File: config.mk
export PLATFORM = asap7
export DESIGN_NAME = seq_alu
export DESIGN_NICKNAME = d
export VERILOG_FILES = /design/src/rtl/seq_alu_pkg.sv /design/src/rtl/seq_alu_addsub.sv /design/src/rtl/seq_alu.sv
export SDC_FILE = /design/constraint.sdc
export NUM_CORES = 1
export LEC_CHECK = 0
export BUFFER_PORTS_ARGS = -buffer_cell BUFx4_ASAP7_75t_R
export CORE_UTILIZATION = 60
export CORNER = BC
export DETAILED_ROUTE_END_ITERATION = 10
export PLACE_DENSITY_LB_ADDON = 0.08
export SLEW_MARGIN = 15
export SYNTH_ARGS = -nofsm -noshare
export SYNTH_HDL_FRONTEND = slang
export SYNTH_SLANG_ARGS = --single-unit
File: constraint.sdc
# times in ps, capacitances in fF
create_clock -name clk -period 885 [get_ports clk]
set_clock_uncertainty 10 [all_clocks]
set_input_delay 88.5 -clock clk [delete_from_list [all_inputs] [get_ports clk]]
set_output_delay 88.5 -clock clk [all_outputs]
set_load 5 [all_outputs]
File: src/rtl/seq_alu_pkg.sv
// Shared opcode and FSM encodings for the seq_alu block.
// Opcode values are WIDTH-independent so producers can share this package.
package seq_alu_pkg;

    localparam logic [3:0] OP_ADD = 4'b0000;
    localparam logic [3:0] OP_SUB = 4'b0001;
    localparam logic [3:0] OP_NOT = 4'b0010;
    localparam logic [3:0] OP_AND = 4'b0011;
    localparam logic [3:0] OP_OR  = 4'b0100;
    localparam logic [3:0] OP_XOR = 4'b0101;
    localparam logic [3:0] OP_SLT = 4'b0110;
    localparam logic [3:0] OP_EQ  = 4'b0111;
    localparam logic [3:0] OP_MUL = 4'b1000;

    typedef logic [1:0] state_t;

    localparam state_t ST_IDLE = 2'd0;
    localparam state_t ST_EXEC = 2'd1;
    localparam state_t ST_DONE = 2'd2;

    // SLT reuses the subtractor, so both opcodes steer the adder into subtract mode.
    function automatic logic op_uses_sub(input logic [3:0] op);
        return (op == OP_SUB) || (op == OP_SLT);
    endfunction

endpackage

File: src/rtl/seq_alu_addsub.sv
// Combinational WIDTH-bit adder/subtractor shared by ADD, SUB and SLT.
// Subtraction is a + ~b + 1; carry-out then means "no borrow".
module seq_alu_addsub #(
    parameter int WIDTH = 8
) (
    input  logic [WIDTH-1:0] a,
    input  logic [WIDTH-1:0] b,
    input  logic             sub,
    input  logic             cin,
    output logic [WIDTH-1:0] sum,
    output logic             carry,
    output logic             overflow
);

    logic [WIDTH-1:0] b_eff;
    logic             c0;
    logic [WIDTH:0]   ext;

    always_comb begin
        b_eff    = sub ? ~b : b;
        c0       = sub ? 1'b1 : cin;
        ext      = {1'b0, a} + {1'b0, b_eff} + {{WIDTH{1'b0}}, c0};
        sum      = ext[WIDTH-1:0];
        carry    = ext[WIDTH];
        // Operands of equal sign producing a result of the other sign.
        overflow = (a[WIDTH-1] == b_eff[WIDTH-1]) && (sum[WIDTH-1] != a[WIDTH-1]);
    end

endmodule

File: src/rtl/seq_alu.sv
// Registered ALU with valid/ready on both sides; results held until accepted.
// Define SEQ_ALU_MUL_EN to enable the iterative shift-add multiplier (opcode 1000).
module seq_alu
    import seq_alu_pkg::*;
#(
    parameter int WIDTH = 8
) (
    input  logic             clk,
    input  logic             rst_n,
    input  logic             in_valid,
    output logic             in_ready,
    input  logic [3:0]       in_op,
    input  logic             in_c,
    input  logic [WIDTH-1:0] in_x,
    input  logic [WIDTH-1:0] in_y,
    output logic             out_valid,
    input  logic             out_ready,
    output logic [WIDTH-1:0] out_s,
    output logic             out_c,
    output logic             zero,
    output logic             overflow,
    output logic             negative,
    output logic             err
);

    state_t state;
    state_t state_nxt;
    logic   accept;
    logic   op_is_mul;

    logic [WIDTH-1:0] as_sum;
    logic             as_carry;
    logic             as_ovf;

    logic [WIDTH-1:0] alu_s;
    logic             alu_c;
    logic             alu_v;
    logic             alu_err;

    assign in_ready  = (state == ST_IDLE) || ((state == ST_DONE) && out_ready);
    assign out_valid = (state == ST_DONE);
    assign accept    = in_valid && in_ready;

    seq_alu_addsub #(
        .WIDTH(WIDTH)
    ) u_addsub (
        .a       (in_x),
        .b       (in_y),
        .sub     (op_uses_sub(in_op)),
        .cin     (in_c),
        .sum     (as_sum),
        .carry   (as_carry),
        .overflow(as_ovf)
    );

    // Single-cycle result, computed straight from the presented operands.
    always_comb begin
        // NOTE: every output gets a default first so no path leaves one unassigned (no latch).
        alu_s   = '0;
        alu_c   = 1'b0;
        alu_v   = 1'b0;
        alu_err = 1'b0;
        case (in_op)
            OP_ADD, OP_SUB: begin
                alu_s = as_sum;
                alu_c = as_carry;
                alu_v = as_ovf;
            end
            OP_NOT: alu_s = ~in_x;
            OP_AND: alu_s = in_x & in_y;
            OP_OR:  alu_s = in_x | in_y;
            OP_XOR: alu_s = in_x ^ in_y;
            OP_SLT: alu_s = {{(WIDTH-1){1'b0}}, as_sum[WIDTH-1] ^ as_ovf};
            OP_EQ:  alu_s = {{(WIDTH-1){1'b0}}, in_x == in_y};
`ifdef SEQ_ALU_MUL_EN
            OP_MUL: alu_err = 1'b0;
`endif
            default: alu_err = 1'b1;
        endcase
    end

`ifdef SEQ_ALU_MUL_EN
    localparam int CNT_W = $clog2(WIDTH + 1);

    logic [WIDTH-1:0] mul_acc;
    logic [WIDTH-1:0] mul_mcand;
    logic [WIDTH-1:0] mul_mplier;
    logic [WIDTH-1:0] mul_acc_nxt;
    logic [CNT_W-1:0] mul_cnt;
    logic             mul_last;

    assign op_is_mul   = (in_op == OP_MUL);
    assign mul_acc_nxt = mul_mplier[0] ? (mul_acc + mul_mcand) : mul_acc;
    assign mul_last    = (mul_cnt == CNT_W'(WIDTH - 1));

    // One multiplier bit per EXEC cycle; only the low WIDTH product bits are kept.
    always_ff @(posedge clk or negedge rst_n) begin
        if (!rst_n) begin
            mul_acc    <= '0;
            mul_mcand  <= '0;
            mul_mplier <= '0;
            mul_cnt    <= '0;
        end else if (accept && op_is_mul) begin
            mul_acc    <= '0;
            mul_mcand  <= in_x;
            mul_mplier <= in_y;
            mul_cnt    <= '0;
        end else if (state == ST_EXEC) begin
            mul_acc    <= mul_acc_nxt;
            mul_mcand  <= mul_mcand << 1;
            mul_mplier <= mul_mplier >> 1;
            mul_cnt    <= mul_cnt + 1'b1;
        end
    end
`else
    assign op_is_mul = 1'b0;
`endif

    always_comb begin
        state_nxt = state;
        case (state)
            ST_IDLE, ST_DONE: begin
                if (accept) begin
                    state_nxt = op_is_mul ? ST_EXEC : ST_DONE;
                end else if ((state == ST_DONE) && out_ready) begin
                    state_nxt = ST_IDLE;
                end
            end
`ifdef SEQ_ALU_MUL_EN
            ST_EXEC: begin
                if (mul_last) begin
                    state_nxt = ST_DONE;
                end
            end
`endif
            default: state_nxt = ST_IDLE;
        endcase
    end

    always_ff @(posedge clk or negedge rst_n) begin
        if (!rst_n) begin
            // NOTE: non-blocking assignments keep all flops updating from pre-edge values.
            state <= ST_IDLE;
        end else begin
            state <= state_nxt;
        end
    end

    // Output registers change only when a new result lands, so a stalled consumer sees them frozen.
    always_ff @(posedge clk or negedge rst_n) begin
        if (!rst_n) begin
            // NOTE: the result registers are reset too, because they are visible outputs with defined reset values.
            out_s    <= '0;
            out_c    <= 1'b0;
            zero     <= 1'b0;
            overflow <= 1'b0;
            negative <= 1'b0;
            err      <= 1'b0;
        end else if (accept && !op_is_mul) begin
            out_s    <= alu_s;
            out_c    <= alu_c;
            zero     <= (alu_s == '0);
            overflow <= alu_v;
            negative <= alu_s[WIDTH-1];
            err      <= alu_err;
        end
`ifdef SEQ_ALU_MUL_EN
        else if ((state == ST_EXEC) && mul_last) begin
            out_s    <= mul_acc_nxt;
            out_c    <= 1'b0;
            zero     <= (mul_acc_nxt == '0);
            overflow <= 1'b0;
            negative <= mul_acc_nxt[WIDTH-1];
            err      <= 1'b0;
        end
`endif
    end

endmodule

File: asap7_excerpts/config.mk
# Some lines of asap7/config.mk
# A value set with ?= is a default, which the design's own settings replace.
export DONT_USE_CELLS          = *x1p*_ASAP7* *xp*_ASAP7*
export DONT_USE_CELLS          += SDF* ICG*
export IO_PLACER_H             ?= M4
export IO_PLACER_V             ?= M5
export MIN_ROUTING_LAYER       ?= M2
export MIN_CLK_ROUTING_LAYER   ?= M4
export MAX_ROUTING_LAYER       ?= M7
File: asap7_excerpts/tech.lef
# Some lines of asap7/lef/asap7_tech_1x_201209.lef
LAYER M1
  TYPE ROUTING ;
  DIRECTION VERTICAL ;
  PITCH 0.036 ;
  WIDTH 0.018 ;
END M1
LAYER M2
  TYPE ROUTING ;
  DIRECTION HORIZONTAL ;
  WIDTH 0.018 ;
  PITCH 0.045 0.036 ;
END M2
LAYER M3
  TYPE ROUTING ;
  DIRECTION VERTICAL ;
  PITCH 0.036 ;
  WIDTH 0.018 ;
END M3
LAYER M4
  TYPE ROUTING ;
  DIRECTION HORIZONTAL ;
  PITCH 0.048 ;
  WIDTH 0.024 ;
END M4
LAYER M5
  TYPE ROUTING ;
  DIRECTION VERTICAL ;
  PITCH 0.048 ;
  WIDTH 0.024 ;
END M5
LAYER M6
  TYPE ROUTING ;
  DIRECTION HORIZONTAL ;
  PITCH 0.064 ;
  WIDTH 0.032 ;
END M6
LAYER M7
  TYPE ROUTING ;
  DIRECTION VERTICAL ;
  PITCH 0.064 ;
  WIDTH 0.032 ;
  TYPE ROUTING ;
  DIRECTION VERTICAL ;
END M7
# Some lines of asap7/lef/asap7sc7p5t_28_R_1x_220121a.lef
SITE asap7sc7p5t
  CLASS CORE ;
  SIZE 0.054 BY 0.270 ;
END asap7sc7p5t
File: asap7_excerpts/setRC.tcl
# Some lines of asap7/setRC.tcl
# Resistance in kohm and capacitance in fF, per um of wire. Final timing uses extracted values instead.
set_layer_rc -layer M2 -resistance 4.62311E-02 -capacitance 1.84542E-01
set_layer_rc -layer M3 -resistance 3.63251E-02 -capacitance 1.53955E-01
set_layer_rc -layer M4 -resistance 2.03083E-02 -capacitance 1.89434E-01
set_layer_rc -layer M5 -resistance 1.93005E-02 -capacitance 1.71593E-01
set_layer_rc -layer M6 -resistance 1.18619E-02 -capacitance 1.76146E-01
set_layer_rc -layer M7 -resistance 1.25311E-02 -capacitance 1.47030E-01
set_wire_rc -signal -resistance 3.23151E-02 -capacitance 1.73323E-01
set_wire_rc -clock -resistance 5.13971E-02 -capacitance 1.44549E-01
File: asap7_excerpts/cells.lib
/* An excerpt, not the whole library; the values are those that the flow read. Cells: for some kinds
   of gate, the type with the most instances after synthesis (run 1). It also covers part of the
   worst setup path after layout (run 1). Some of that path's arcs have their delay table, with only
   the index points near the path's slews and loads. Of an arc's conditions, only those that set its
   delay on the path are kept. The other tables are samples, cut to their first index points. Units
   and nominal conditions, the same in each file, are given once. Everything else is left out. */
/* asap7/lib/NLDM/asap7sc7p5t_AO_RVT_FF_nldm_211120.lib.gz */
library (asap7sc7p5t_AO_RVT_FF_nldm_211120) {
  delay_model : table_lookup;
  capacitive_load_unit (1,ff);
  leakage_power_unit : "1pW";
  time_unit : "1ps";
  voltage_unit : "1V";
  nom_temperature : 0;
  nom_voltage : 0.77;
  operating_conditions (PVT_0P77V_0C) {
    process : 1;
    temperature : 0;
    voltage : 0.77;
  }
  lu_table_template (delay_template_7x7_x1) {
    variable_1 : input_net_transition;
    variable_2 : total_output_net_capacitance;
  }
  cell (AO21x1_ASAP7_75t_R) {
    area : 0.08748;
    leakage_power () {
      value : 82.0151;
    }
    pin (Y) {
      direction : output;
      function : "(A1 * A2) + (B)";
      timing () {
        related_pin : "A2";
        timing_sense : positive_unate;
        timing_type : combinational;
        cell_rise (delay_template_7x7_x1) {
          index_1 ("40, 80");
          index_2 ("0.72, 1.44");
          values ( \
            "18.6427, 20.9522", \
            "22.2918, 24.644" \
          );
        }
      }
    }
    pin (A1) {
      direction : input;
      capacitance : 0.620008;
    }
    pin (A2) {
      direction : input;
      capacitance : 0.634173;
    }
    pin (B) {
      direction : input;
      capacitance : 0.634463;
    }
  }
}
/* asap7/lib/NLDM/asap7sc7p5t_INVBUF_RVT_FF_nldm_220122.lib.gz */
library (asap7sc7p5t_INVBUF_RVT_FF_nldm_211120) {
  lu_table_template (delay_template_7x7_x1) {
    variable_1 : input_net_transition;
    variable_2 : total_output_net_capacitance;
  }
  cell (BUFx2_ASAP7_75t_R) {
    area : 0.0729;
    leakage_power () {
      value : 86.9786;
    }
    pin (Y) {
      direction : output;
      function : "A";
    }
    pin (A) {
      direction : input;
      capacitance : 0.577042;
    }
  }
  cell (BUFx4_ASAP7_75t_R) {
    area : 0.10206;
    pin (Y) {
      direction : output;
      function : "A";
      timing () {
        related_pin : "A";
        timing_sense : positive_unate;
        timing_type : combinational;
        cell_rise (delay_template_7x7_x1) {
          index_1 ("5, 10");
          index_2 ("5.76, 11.52, 23.04");
          values ( \
            "20.6091, 25.1072, 33.219", \
            "22.2241, 26.7628, 34.855" \
          );
        }
      }
    }
    pin (A) {
      direction : input;
      capacitance : 0.581966;
    }
  }
  cell (INVx1_ASAP7_75t_R) {
    area : 0.04374;
    leakage_power () {
      value : 32.6162;
    }
    pin (Y) {
      direction : output;
      function : "!A";
    }
    pin (A) {
      direction : input;
      capacitance : 0.683716;
    }
  }
}
/* asap7/lib/NLDM/asap7sc7p5t_OA_RVT_FF_nldm_211120.lib.gz */
library (asap7sc7p5t_OA_RVT_FF_nldm_211120) {
  power_lut_template (power_template_7x7_x1) {
    variable_1 : input_transition_time;
    variable_2 : total_output_net_capacitance;
  }
  cell (OA211x2_ASAP7_75t_R) {
    area : 0.11664;
    leakage_power () {
      value : 109.87;
    }
    pin (Y) {
      direction : output;
      function : "(A1 * B * C) + (A2 * B * C)";
      internal_power () {
        related_pin : "C";
        when : "(!A1 * A2 * B)";
        rise_power (power_template_7x7_x1) {
          index_1 ("5, 10");
          index_2 ("1.44, 2.88, 5.76");
          values ( \
            "0.241871, 0.248194, 0.257926", \
            "0.239628, 0.245737, 0.255553" \
          );
        }
      }
    }
    pin (A1) {
      direction : input;
      capacitance : 0.541166;
    }
    pin (A2) {
      direction : input;
      capacitance : 0.570419;
    }
    pin (B) {
      direction : input;
      capacitance : 0.437017;
    }
    pin (C) {
      direction : input;
      capacitance : 0.447261;
    }
  }
}
/* asap7/lib/NLDM/asap7sc7p5t_SIMPLE_RVT_FF_nldm_211120.lib.gz */
library (asap7sc7p5t_SIMPLE_RVT_FF_nldm_250407) {
  lu_table_template (delay_template_7x7) {
    variable_1 : input_net_transition;
    variable_2 : total_output_net_capacitance;
  }
  power_lut_template (power_template_7x7) {
    variable_1 : input_transition_time;
    variable_2 : total_output_net_capacitance;
  }
  cell (AND4x1_ASAP7_75t_R) {
    area : 0.10206;
    pin (Y) {
      direction : output;
      function : "(A * B * C * D)";
      timing () {
        related_pin : "A";
        timing_sense : positive_unate;
        timing_type : combinational;
        cell_rise (delay_template_7x7) {
          index_1 ("10, 20");
          index_2 ("0.72, 1.44");
          values ( \
            "20.1919, 23.0759", \
            "22.7831, 25.654" \
          );
        }
      }
    }
    pin (A) {
      direction : input;
      capacitance : 0.65759;
    }
    pin (B) {
      direction : input;
      capacitance : 0.613859;
    }
    pin (C) {
      direction : input;
      capacitance : 0.612111;
    }
    pin (D) {
      direction : input;
      capacitance : 0.630056;
    }
  }
  cell (FAx1_ASAP7_75t_R) {
    area : 0.20412;
    pin (CON) {
      direction : output;
      function : "(!A * !B) + (!A * !CI) + (!B * !CI)";
      timing () {
        related_pin : "B";
        timing_sense : negative_unate;
        timing_type : combinational;
        when : "(!A * CI)";
        cell_rise (delay_template_7x7) {
          index_1 ("10, 20");
          index_2 ("0.72, 1.44");
          values ( \
            "16.3148, 20.2073", \
            "19.2649, 23.1567" \
          );
        }
      }
    }
    pin (SN) {
      direction : output;
      function : "(A * B * !CI) + (A * !B * CI) + (!A * B * CI) + (!A * !B * !CI)";
    }
    pin (A) {
      direction : input;
      capacitance : 2.04328;
    }
    pin (B) {
      direction : input;
      capacitance : 2.24198;
    }
    pin (CI) {
      direction : input;
      capacitance : 1.65129;
    }
  }
  cell (NAND2x1_ASAP7_75t_R) {
    area : 0.08748;
    pin (Y) {
      direction : output;
      function : "(!A) + (!B)";
      timing () {
        related_pin : "B";
        timing_sense : negative_unate;
        timing_type : combinational;
        cell_rise (delay_template_7x7) {
          index_1 ("10, 20, 40");
          index_2 ("5.76, 11.52");
          values ( \
            "21.6295, 36.8554", \
            "25.0184, 40.2995", \
            "31.8865, 47.2529" \
          );
        }
      }
    }
    pin (A) {
      direction : input;
      capacitance : 1.07898;
    }
    pin (B) {
      direction : input;
      capacitance : 1.08055;
    }
  }
  cell (NOR3x1_ASAP7_75t_R) {
    area : 0.16038;
    pin (Y) {
      direction : output;
      function : "(!A * !B * !C)";
      timing () {
        related_pin : "B";
        timing_sense : negative_unate;
        timing_type : combinational;
        cell_rise (delay_template_7x7) {
          index_1 ("10, 20, 40");
          index_2 ("1.44, 2.88");
          values ( \
            "11.4086, 15.2188", \
            "13.3781, 17.5859", \
            "16.0531, 21.0276" \
          );
        }
      }
    }
    pin (A) {
      direction : input;
      capacitance : 1.43523;
    }
    pin (B) {
      direction : input;
      capacitance : 1.39649;
    }
    pin (C) {
      direction : input;
      capacitance : 1.3572;
    }
  }
  cell (XNOR2x2_ASAP7_75t_R) {
    area : 0.16038;
    cell_leakage_power : 154.365;
    leakage_power () {
      value : 154.365;
    }
    pin (Y) {
      direction : output;
      function : "(A * B) + (!A * !B)";
      timing () {
        related_pin : "B";
        timing_sense : negative_unate;
        timing_type : combinational;
        when : "!A";
        cell_fall (delay_template_7x7) {
          index_1 ("20, 40");
          index_2 ("1.44, 2.88");
          values ( \
            "27.6704, 30.2613", \
            "30.3133, 32.8804" \
          );
        }
      }
      internal_power () {
        related_pin : "B";
        rise_power (power_template_7x7) {
          index_1 ("5, 10");
          index_2 ("1.44, 2.88, 5.76");
          values ( \
            "1.28126, 1.30148, 1.31864", \
            "1.26902, 1.28803, 1.30624" \
          );
        }
      }
    }
    pin (A) {
      direction : input;
      capacitance : 1.08224;
    }
    pin (B) {
      direction : input;
      capacitance : 1.01434;
    }
  }
}
* The excerpt's cells in the synthesized netlist (run 1)
Instances and area:
- INVx1 | count 34, area 1.487 sq um
- XNOR2x2 | count 24, area 3.849 sq um
- OA211x2 | count 15, area 1.750 sq um
- AO21x1 | count 15, area 1.312 sq um
- BUFx2 | count 15, area 1.094 sq um
- AND4x1 | count 12, area 1.225 sq um
- NAND2x1 | count 11, area 0.962 sq um
- FAx1 | count 2, area 0.408 sq um
- NOR3x1 | count 2, area 0.321 sq um
- other types (28) | count 119, area 16.505 sq um
- total | count 249, area 28.912 sq um

* Slew, load and delay along the final worst setup path (run 1)
Extracted parasitics: loads include the wires, and delays are computed at the effective capacitance, not at the whole load.
Start of the path: path kind input -> register, input arrival 88.5 ps
Arcs:
- BUFx4 | timing arc A to Y, edge in and out rise to rise, input wire delay 0.0 ps, input transition 0.1 ps, output load 12.25 fF, cell delay 22.6 ps, output arrival 111.2 ps
- NOR3x2 | timing arc C to Y, edge in and out rise to fall, input wire delay 3.2 ps, input transition 26.9 ps, output load 9.99 fF, cell delay 26.8 ps, output arrival 141.2 ps
- NAND2x1 | timing arc B to Y, edge in and out fall to rise, input wire delay 0.4 ps, input transition 36.8 ps, output load 7.28 fF, cell delay 34.4 ps, output arrival 175.9 ps
- AND2x4 | timing arc B to Y, edge in and out rise to rise, input wire delay 0.5 ps, input transition 52.4 ps, output load 11.47 fF, cell delay 29.0 ps, output arrival 205.5 ps
- XNOR2x2 | timing arc B to Y, edge in and out rise to fall, input wire delay 0.5 ps, input transition 22.7 ps, output load 2.36 fF, cell delay 29.6 ps, output arrival 235.5 ps
- FAx1 | timing arc B to CON, edge in and out fall to rise, input wire delay 0.2 ps, input transition 11.0 ps, output load 0.73 fF, cell delay 16.7 ps, output arrival 252.4 ps
- INVx1 | timing arc A to Y, edge in and out rise to fall, input wire delay 0.0 ps, input transition 25.7 ps, output load 3.94 fF, cell delay 18.2 ps, output arrival 270.6 ps
- FAx1 | timing arc CI to CON, edge in and out fall to rise, input wire delay 0.1 ps, input transition 25.2 ps, output load 3.70 fF, cell delay 35.4 ps, output arrival 306.2 ps
- AO21x1 | timing arc A2 to Y, edge in and out rise to rise, input wire delay 0.2 ps, input transition 57.9 ps, output load 1.41 fF, cell delay 22.5 ps, output arrival 328.8 ps
- AND4x1 | timing arc D to Y, edge in and out rise to rise, input wire delay 0.1 ps, input transition 12.6 ps, output load 1.02 fF, cell delay 23.6 ps, output arrival 352.5 ps
- AOI211x1 | timing arc B to Y, edge in and out rise to fall, input wire delay 0.1 ps, input transition 12.9 ps, output load 2.00 fF, cell delay 12.0 ps, output arrival 364.5 ps
- AO33x2 | timing arc A3 to Y, edge in and out fall to fall, input wire delay 0.1 ps, input transition 30.5 ps, output load 0.76 fF, cell delay 35.1 ps, output arrival 399.8 ps
- OA21x2 | timing arc B to Y, edge in and out fall to fall, input wire delay 0.1 ps, input transition 9.4 ps, output load 2.97 fF, cell delay 16.2 ps, output arrival 416.0 ps
- AND4x1 | timing arc C to Y, edge in and out fall to fall, input wire delay 0.1 ps, input transition 12.1 ps, output load 1.45 fF, cell delay 15.8 ps, output arrival 431.9 ps
- NOR3x1 | timing arc B to Y, edge in and out fall to rise, input wire delay 0.1 ps, input transition 10.3 ps, output load 1.91 fF, cell delay 12.7 ps, output arrival 444.7 ps
- AND4x1 | timing arc A to Y, edge in and out rise to rise, input wire delay 0.1 ps, input transition 18.6 ps, output load 0.66 fF, cell delay 22.2 ps, output arrival 467.0 ps
- AO32x1 | timing arc A3 to Y, edge in and out rise to rise, input wire delay 0.1 ps, input transition 9.9 ps, output load 0.85 fF, cell delay 18.2 ps, output arrival 485.3 ps
End of the path: data arrival time 485.3 ps, data required time 890.9 ps, slack 405.6 ps

==> impl_metrics.ini, run 1 <==
[final_layout]
design_area_sq_um = 33.6
layout-drive-gt1-share_pct = 41.4
antenna_cells = 0
num-nets-final = 313
synthToLayoutAreaGrowth_pct = 16.2

[drt]
vias = 2316
final_antenna_net_count = 0
route.detailed.drc = 0
wl_um = 561
post_drt_via_cell_ratio = 6.91
firstDrtPassIters = 3
drtIter0Drc = 39
routedWlPerCell_um = 1.67

[clock_network]
path_clk_slew_ps = 16
htreeDepth = 1
numCtsBuffers = 3
cts_tree = done
clock_latency_ps = 30
cts_setup_buffers = 0
hold_buffers = 0
cts_resized = 0
cts_num_sinks = 13
clock_tree.buffer_depth = 2
cts_root_buf = BUFx2

[critical_path]
cp_max_fo = 14
cp.arrival_ps = 485
start_kind = input port
endpoint = zero$_DFFE_PN0P_
rr_startpoint = state[1]$_DFFE_PN0P_
reg2reg_depth = 6
endpoint_kind = register
worst_ep_required_time_ps = 891
crit_type = input port to register
reg2reg_to = zero$_DFFE_PN0P_
crit_start = in_op[3]
reg2reg_slack_ps = 674

[synth]
ys_seq_area_share_pct = 17.0
ys_seq_elements = 13
yosys.cell_types.count = 37
syn_avg_cell_area_sq_um = 0.116
synth_cells = 249
synth_top_area_cell = DFFASRHQNx1
yosysWarnings = 1
synth_common_cells = INVx1, XNOR2x2, AO21x1, BUFx2, OA211x2
synthTopCellsByArea = DFFASRHQNx1, XNOR2x2, OA211x2, INVx1, AO21x1
synth_top_area_share_pct = 17.0
yosys_most_used_dff = DFFASRHQNx1
synthArstFlopShare_pct = 100
syn_area_sq_um = 28.9
yosysMostFrequentCell = INVx1

[run]
cap_viol_max_count = 0

[grt]
gr-total-overflow = 0
grt_start_max_net_pins = 18
grt_usage_pct = 9.24
grt_pass1_vias = 2251
grt_pass1_wl_um = 949

[die]
dieArea_sq_um = 79.9
start_util_pct = 62.0
die_w_um = 8.94
num_rows = 25
die_y_um = 8.94
ios = 40
core_sq_um = 46.7

[hold_path]
hold_class = register to register

[power]
p_leak_nw = 20.8
cellPowerDensity_nw_per_um2 = 3040
max-vdd-ir-drop_v = 0.000422

[timing]
max_freq_ghz = 2.09
worst_pin_slew_ps = 58.2
slew_headroom_pct = 81.8
finalWorstPathRequiredPeriod_ps = 479
finalCritPeriodShare_pct = 54.2
rsz0062_at_grt = no
setup_viol = 0
tns_ps = 0
slew_viol_final = 0
hold_viol = 0
final.setup.worst_slack_ps = 406

[place]
dpl_cell_area_sq_um = 33.3
io_buffer_count = 39
gp_congestion = 0.507
pre_cts_slack_ps = 377
dp_hpwl_um = 471

[outcome]
run_status = completed
==> stage by stage <==
stage | utilization, % | hold WS (ps) | cells | power [W]
5_1_grt | 72.0 | 29.6 | 335 | 0.000106
3_3_place_gp | 71.4 | 28.3 | 331 | 0.0000897
3_5_place_dp | 71.4 | 28.6 | 331 | 0.0000902
6_report | 72.0 | 28.4 | 335 | 0.000102
2_1_floorplan | - | 27.2 | 261 | 0.0000771
4_1_cts | 72.0 | 28.6 | 335 | 0.000103
==> sequential cells by signal, summed over array words and instances, names as in the netlist <==
signal and cells:
out_s 8, out_c 1, zero 1, err 1
overflow 1, state 1
==> cell type report <==
| type | count | area [sq um] |
|---|---|---|
| multi-input combinational | 180 | 20.8 |
| fill | 300 | 13.0 |
| sequential | 13 | 4.93 |
| timing repair buffer | 39 | 3.98 |
| inverter | 36 | 1.60 |
| tap | 50 | 1.46 |
| tie | 13 | 0.569 |
| clock buffer | 4 | 0.292 |
==> cell usage in the layout, fill, tap and decap left out, types with 11 or more instances in the layout <==
cell type	count
OR3x1	14
INVx1	34
TIEHIx1	13
NAND2x1	11
OA211x2	15
DFFASRHQNx1	13
AND4x1	12
BUFx4	39
AND3x1	13
AO21x1	15
XNOR2x2	24
AND2x2	11
==> worst min path at each step <==
| stage | start | slack [ps] | endpoint | depth (start not counted) |
|---|---|---|---|---|
| final | out_s[7]$_DFFE_PN0P_ | 28 | out_s[7]$_DFFE_PN0P_ | 1 |
| after global routing | out_s[7]$_DFFE_PN0P_ | 30 | out_s[7]$_DFFE_PN0P_ | 1 |
| after CTS | out_s[7]$_DFFE_PN0P_ | 29 | out_s[7]$_DFFE_PN0P_ | 1 |
| after detailed placement | out_s[7]$_DFFE_PN0P_ | 29 | out_s[7]$_DFFE_PN0P_ | 1 |
| after global placement | out_s[7]$_DFFE_PN0P_ | 28 | out_s[7]$_DFFE_PN0P_ | 1 |
| after floorplan | out_s[7]$_DFFE_PN0P_ | 27 | out_s[7]$_DFFE_PN0P_ | 1 |
==> power by group <==
group / leakage (nW) / switching [W] / internal (W) / total, W
Sequential: 1.49 / 0.00000159 / 0.0000216 / 0.0000232
Clock: 0.174 / 0.00000658 / 0.00000600 / 0.0000126
Combinational: 19.1 / 0.0000327 / 0.0000336 / 0.0000664
Total: 20.8 / 0.0000409 / 0.0000613 / 0.000102
==> critical path: stages <==
cell and delay, ps:
BUFx4 23, NOR3x2 27, NAND2x1 34, AND2x4 29, XNOR2x2 30, FAx1 17, INVx1 18, FAx1 35
AO21x1 22, AND4x1 24, AOI211x1 12, AO33x2 35, OA21x2 16, AND4x1 16, NOR3x1 13, AND4x1 22
AO32x1 18
==> per-layer routing <==
layer / track usage (%) / routed length (um) / vias up
M5: 3.57 / 22 / 0
M1: - / - / 928
M4: 1.78 / 47 / 26
M2: 19.3 / 199 / 1235
M3: 20.0 / 291 / 127
M6: 0 / 0 / 0
M7: 0 / 0 / -
==> cell families after synthesis <==
logic type,synth area share [%]
AO/OA/AOI/OAI,27.9
XOR/XNOR,13.3
adder cells (fa/ha/maj),2.32
buffers and inverters,10.9
flip-flops,17.0
other,0.151
AND/OR/NAND/NOR,28.3
Power figures use the tool's default switching activity.
==> run 2, diff against run 1 <==
- CORE_UTILIZATION: 60 -> 57
- clock period: 885 -> 470 ps (I/O delays scaled with it)
==> run 2 against run 1 <==
  * Critical path depth unchanged
  * Sequential power up 88%
  * Design area up 0.95%
  * Non-clock buffer count up 3
  * Largest cell class unchanged
  * Highest routed layer unchanged
  * Setup slack worse by 350 ps
  * Clock-buffer cell count unchanged
  * Core utilization down 3.7 points
  * Combinational power up 90%
  * First-iteration DRC count down 2.6%
  * Power up 89%
  * Largest power group unchanged
==> impl_metrics.ini, run 2 (same netlist as run 1, synthesis figures left out) <==
[outcome]
run_status = completed

[final_layout]
synthToLayoutAreaGrowth_pct = 17.3
largest_reg_flops = 8
top_register = out_s
postLayoutCoreUtil_pct = 68.3
antenna_cells = 0
fillerInstances = 300
multi_input_area_sq_um = 20.8
mostFrequentLayoutCell = BUFx4
layout-drive-gt1-share_pct = 42.0
final_cell_mix = BUFx4, INVx1, XNOR2x2
num-nets-final = 316
regArea_sq_um = 4.93
design_area_sq_um = 33.9

[clock_network]
clock_tree.buffer_depth = 2
cts_root_buf = BUFx2
numCtsBuffers = 3
path_clk_slew_ps = 16
hold_buffers = 0
htreeDepth = 1
cts_num_sinks = 13
cts_setup_buffers = 0
cts_resized = 0
clock_latency_ps = 30
cts_tree = done

[drt]
vias = 2319
drtIter0Drc = 38
routedWlPerCell_um = 1.66
post_drt_via_cell_ratio = 6.82
firstDrtPassIters = 2
wl_um = 565
wl_m4_um = 29
final_antenna_net_count = 0
drt-m2-wl_um = 221
m3_length_um = 290
highest_layer = M5
route.detailed.drc = 0

[grt]
gr-total-overflow = 0
grt_start_max_net_pins = 18
grt_pass1_wl_um = 957
grt_pass1_vias = 2220
grt_usage_pct = 8.54

[power]
pwr-share-clk_pct = 12.4
pwr-share-comb_pct = 65.0
p_total_w = 0.000193
swShare_pct = 40.1
max-vdd-ir-drop_v = 0.000980
switchingPower_w = 0.0000775
seqPwrFrac_pct = 22.6
p_int_w = 0.000116
p_leak_nw = 21.1
cellPowerDensity_nw_per_um2 = 5700

[timing]
tns_ps = 0
holdWs_ps = 4.89
finalCritPeriodShare_pct = 88.0
finalWorstPathRequiredPeriod_ps = 414
max_freq_ghz = 2.42
setup_viol = 0
slew_viol_final = 0
worst_pin_slew_ps = 59.3
slew_headroom_pct = 81.5
rsz0062_at_grt = no
hold_viol = 0

[place]
dpl_cell_area_sq_um = 33.6
dp_hpwl_um = 477
io_buffer_count = 39
gp_congestion = 0.521

[die]
start_util_pct = 58.2
dieArea_sq_um = 83.2
num_rows = 26
die_y_um = 9.12
ios = 40
core_sq_um = 49.7
die_w_um = 9.12

[critical_path]
start_kind = input port
cp_max_fo = 14
cp.arrival_ps = 420
crit_type = input port to register
endpoint_kind = register
worst_ep_required_time_ps = 476
reg2reg_slack_ps = 257

[hold_path]
hold_class = input port to async pin

[run]
cap_viol_max_count = 0
[run 2: cell count changes in the layout (fill, tap and decap cells not counted)]
| cell | previous run | this run |
|---|---|---|
| BUFx3 | 0 | 3 |
[run 2: area by class of cell]
class / instances / area share, %
clock buffers: 4 / 0.859
repair buffers: 42 / 12.5
inverters: 36 / 4.73
tie cells: 13 / 1.68
flip-flops and latches: 13 / 14.5
multi-input cells: 180 / 61.2
well taps: 52 / 4.47
[run 2: worst max-delay path, stage by stage]
cell      delay (ps)
BUFx4             23
NOR3x2            26
NAND2x1           18
AND2x4            24
XNOR2x2           30
FAx1              17
INVx1             18
FAx1              36
AO21x1            22
AND4x1            24
AOI211x1          12
AO33x2            35
OA21x2            16
AND4x1            16
NOR3x1            13
AND4x1            22
AO32x1            18
[run 2: metal layers]
layer	GRT usage (%)	up-vias
M1	-	934
M2	18.9	1244
M3	17.9	117
M4	1.20	24
M5	3.30	0
M6	0	0
M7	0	-
[run 2: path summary, 6_finish.rpt]
check,from,cells after the start,end
setup reg to reg,state[1]$_DFFE_PN0P_,6,zero$_DFFE_PN0P_
max in group asynchronous,rst_n,1,out_s[5]$_DFFE_PN0P_
hold / removal,rst_n,1,err$_DFFE_PN0P_
hold reg to reg,out_s[7]$_DFFE_PN0P_,1,out_s[7]$_DFFE_PN0P_
setup / recovery,in_op[3],17,zero$_DFFE_PN0P_
min in group clk,in_valid,3,state[1]$_DFFE_PN0P_
[run 2: through the flow]
step	std cells	worst slack, ps
global placement	336	29.8
finish	340	56.5
detailed placement	336	26.3
global route	340	44.6
floorplan	261	40.3
CTS	340	56.8
[run 2: power groups by stage]
stage	Clock (W)	Combinational, W	Sequential [W]
finish	0.0000240	0.000126	0.0000437
global route	0.0000253	0.000130	0.0000440
CTS	0.0000241	0.000126	0.0000437
detailed placement	0	0.000126	0.0000446
global placement	0	0.000125	0.0000445
floorplan	0	0.000101	0.0000443
==> run 3, diff against run 2 <==
- PLACE_DENSITY: default -> 0.79
- PLACE_DENSITY_LB_ADDON: 0.08 -> default
==> run 3 against run 2 <==
  * Cell count is 0.29% higher
  * Flip-flop and latch count did not move
  * Global-route usage up 0.69 points
  * First-iteration DRC count rose by 89%
  * Sequential share of layout area about the same
  * Setup slack better by 13 ps
  * Wire length up 9.9%
  * Design area increased by 0.26%
  * Die area unchanged
  * Via count rose by 5.1%
  * Clock-buffer cell count stayed put
  * Register-to-register slack worse by 2 ps
  * Critical path type unchanged
  * Largest cell class unchanged
  * Highest routed layer unchanged
==> impl_metrics.ini, run 3 (same netlist as run 1, synthesis figures left out) <==
[outcome]
run_status = completed

[grt]
grt_usage_pct = 9.23
gr-total-overflow = 0
grt_start_max_net_pins = 18
grt_pass1_wl_mm = 1.04
grt_pass1_vias = 2315

[die]
core_sq_um = 49.7
die_y_um = 9.12
dieArea_sq_um = 83.2
start_util_pct = 58.2
die_w_um = 9.12
num_rows = 26
ios = 40

[critical_path]
reg2reg_depth = 6
cp.arrival_ps = 407
endpoint = zero$_DFFE_PN0P_
reg2reg_slack_ps = 255
reg2reg_to = zero$_DFFE_PN0P_
crit_type = input port to register
crit_start = in_op[3]
worst_ep_required_time_ps = 477
start_kind = input port
endpoint_kind = register
cp_max_fo = 14
rr_startpoint = state[1]$_DFFE_PN0P_

[final_layout]
top_register = out_s
layout-drive-gt1-share_pct = 42.2
fillerInstances = 287
regArea_sq_um = 4.93
mostFrequentLayoutCell = BUFx4
synthToLayoutAreaGrowth_pct = 17.7
multi_input_area_sq_um = 20.8
antenna_cells = 0
largest_reg_flops = 8
final_cell_mix = BUFx4, INVx1, XNOR2x2
fin_cells = 341
num-nets-final = 317

[place]
dp_hpwl_um = 507
io_buffer_count = 39
gp_congestion = 0.514
dp.cells = 337

[drt]
firstDrtPassIters = 4
final_antenna_net_count = 0
vias = 2438
wl_um = 621
routedWlPerCell_um = 1.82
drtIter0Drc = 72
post_drt_via_cell_ratio = 7.15
route.detailed.drc = 0

[clock_network]
cts_resized = 0
cts_num_sinks = 13
clock_latency_ps = 30
numCtsBuffers = 3
cts_root_buf = BUFx2
clock_tree.buffer_depth = 2
htreeDepth = 1
path_clk_slew_ps = 17
cts_setup_buffers = 0
cts_tree = done
hold_buffers = 0

[hold_path]
hold_class = input port to async pin

[timing]
max_freq_ghz = 2.50
finalWorstPathRequiredPeriod_ps = 400
rsz0062_at_grt = no
hold_viol = 0
tns_ps = 0
finalCritPeriodShare_pct = 85.1
worst_pin_slew_ps = 62.1
slew_viol_final = 0
slew_headroom_pct = 80.6
setup_viol = 0

[power]
max-vdd-ir-drop_v = 0.000962
cellPowerDensity_nw_per_um2 = 5730
p_leak_nw = 21.2

[run]
cap_viol_max_count = 0
[run 3: changes by cell type in the layout (fill, tap and decap cells not counted)]
cell   delta
BUFx3     +1
[run 3: worst max-delay path: stages]
cell	delay, ps
BUFx4	23
NOR3x2	16
BUFx3	23
AND2x4	20
OR3x1	25
FAx1	17
INVx1	18
FAx1	35
AO21x1	23
AND4x1	24
AOI211x1	12
AO33x2	35
OA21x2	16
AND4x1	16
NOR3x1	13
AND4x1	22
AO32x1	18
[run 3: layout make-up]
cell class | count | share of cell area (%)
multi-input cells | 180 | 61.1
flip-flops and latches | 13 | 14.5
repair buffers | 43 | 12.7
inverters | 36 | 4.71
well taps | 52 | 4.46
tie cells | 13 | 1.67
clock buffers | 4 | 0.857
[run 3: worst min-delay path by stage]
stage / end / slack, ps / from / depth (start not counted)
2_1_floorplan: err$_DFFE_PN0P_ / 20 / rst_n / 0
3_3_place_gp: out_s[7]$_DFFE_PN0P_ / 29 / out_s[7]$_DFFE_PN0P_ / 1
3_5_place_dp: out_s[7]$_DFFE_PN0P_ / 29 / out_s[7]$_DFFE_PN0P_ / 1
4_1_cts: state[1]$_DFFE_PN0P_ / 6 / rst_n / 1
5_1_grt: err$_DFFE_PN0P_ / 5 / rst_n / 1
6_report: err$_DFFE_PN0P_ / 5 / rst_n / 1
[run 3: per-layer routing]
layer | part of all wire, % | wire length, um | vias to the layer above | track usage, %
M3 | 53 | 327 | 156 | 20.0
M5 | 3.1 | 19 | 0 | 2.35
M7 | 0 | 0 | - | 0
M1 | - | - | 937 | -
M2 | 36 | 225 | 1321 | 20.6
M4 | 7.7 | 48 | 24 | 1.29
M6 | 0 | 0 | 0 | 0
[run 3: power by group]
part	leakage, nW	total, W	internal [W]	switching, W
Clock	0.174	0.0000246	0.0000113	0.0000132
Sequential	1.49	0.0000436	0.0000407	0.00000290
Combinational	19.5	0.000127	0.0000639	0.0000627
[run 3: per-stage QoR]
stage               total power (W)  hold slack (ps)  utilization [%]  worst slack, ps  cell area, sq um
global placement           0.000170             28.6             67.9             43.4              33.7
global route               0.000201             5.17             68.5             59.1              34.0
finish                     0.000195             5.27             68.5             69.9              34.0
detailed placement         0.000171             28.8             67.9             41.0              33.7
floorplan                  0.000145             20.1                -             40.3              29.4
CTS                        0.000195             5.53             68.5             71.6              34.0
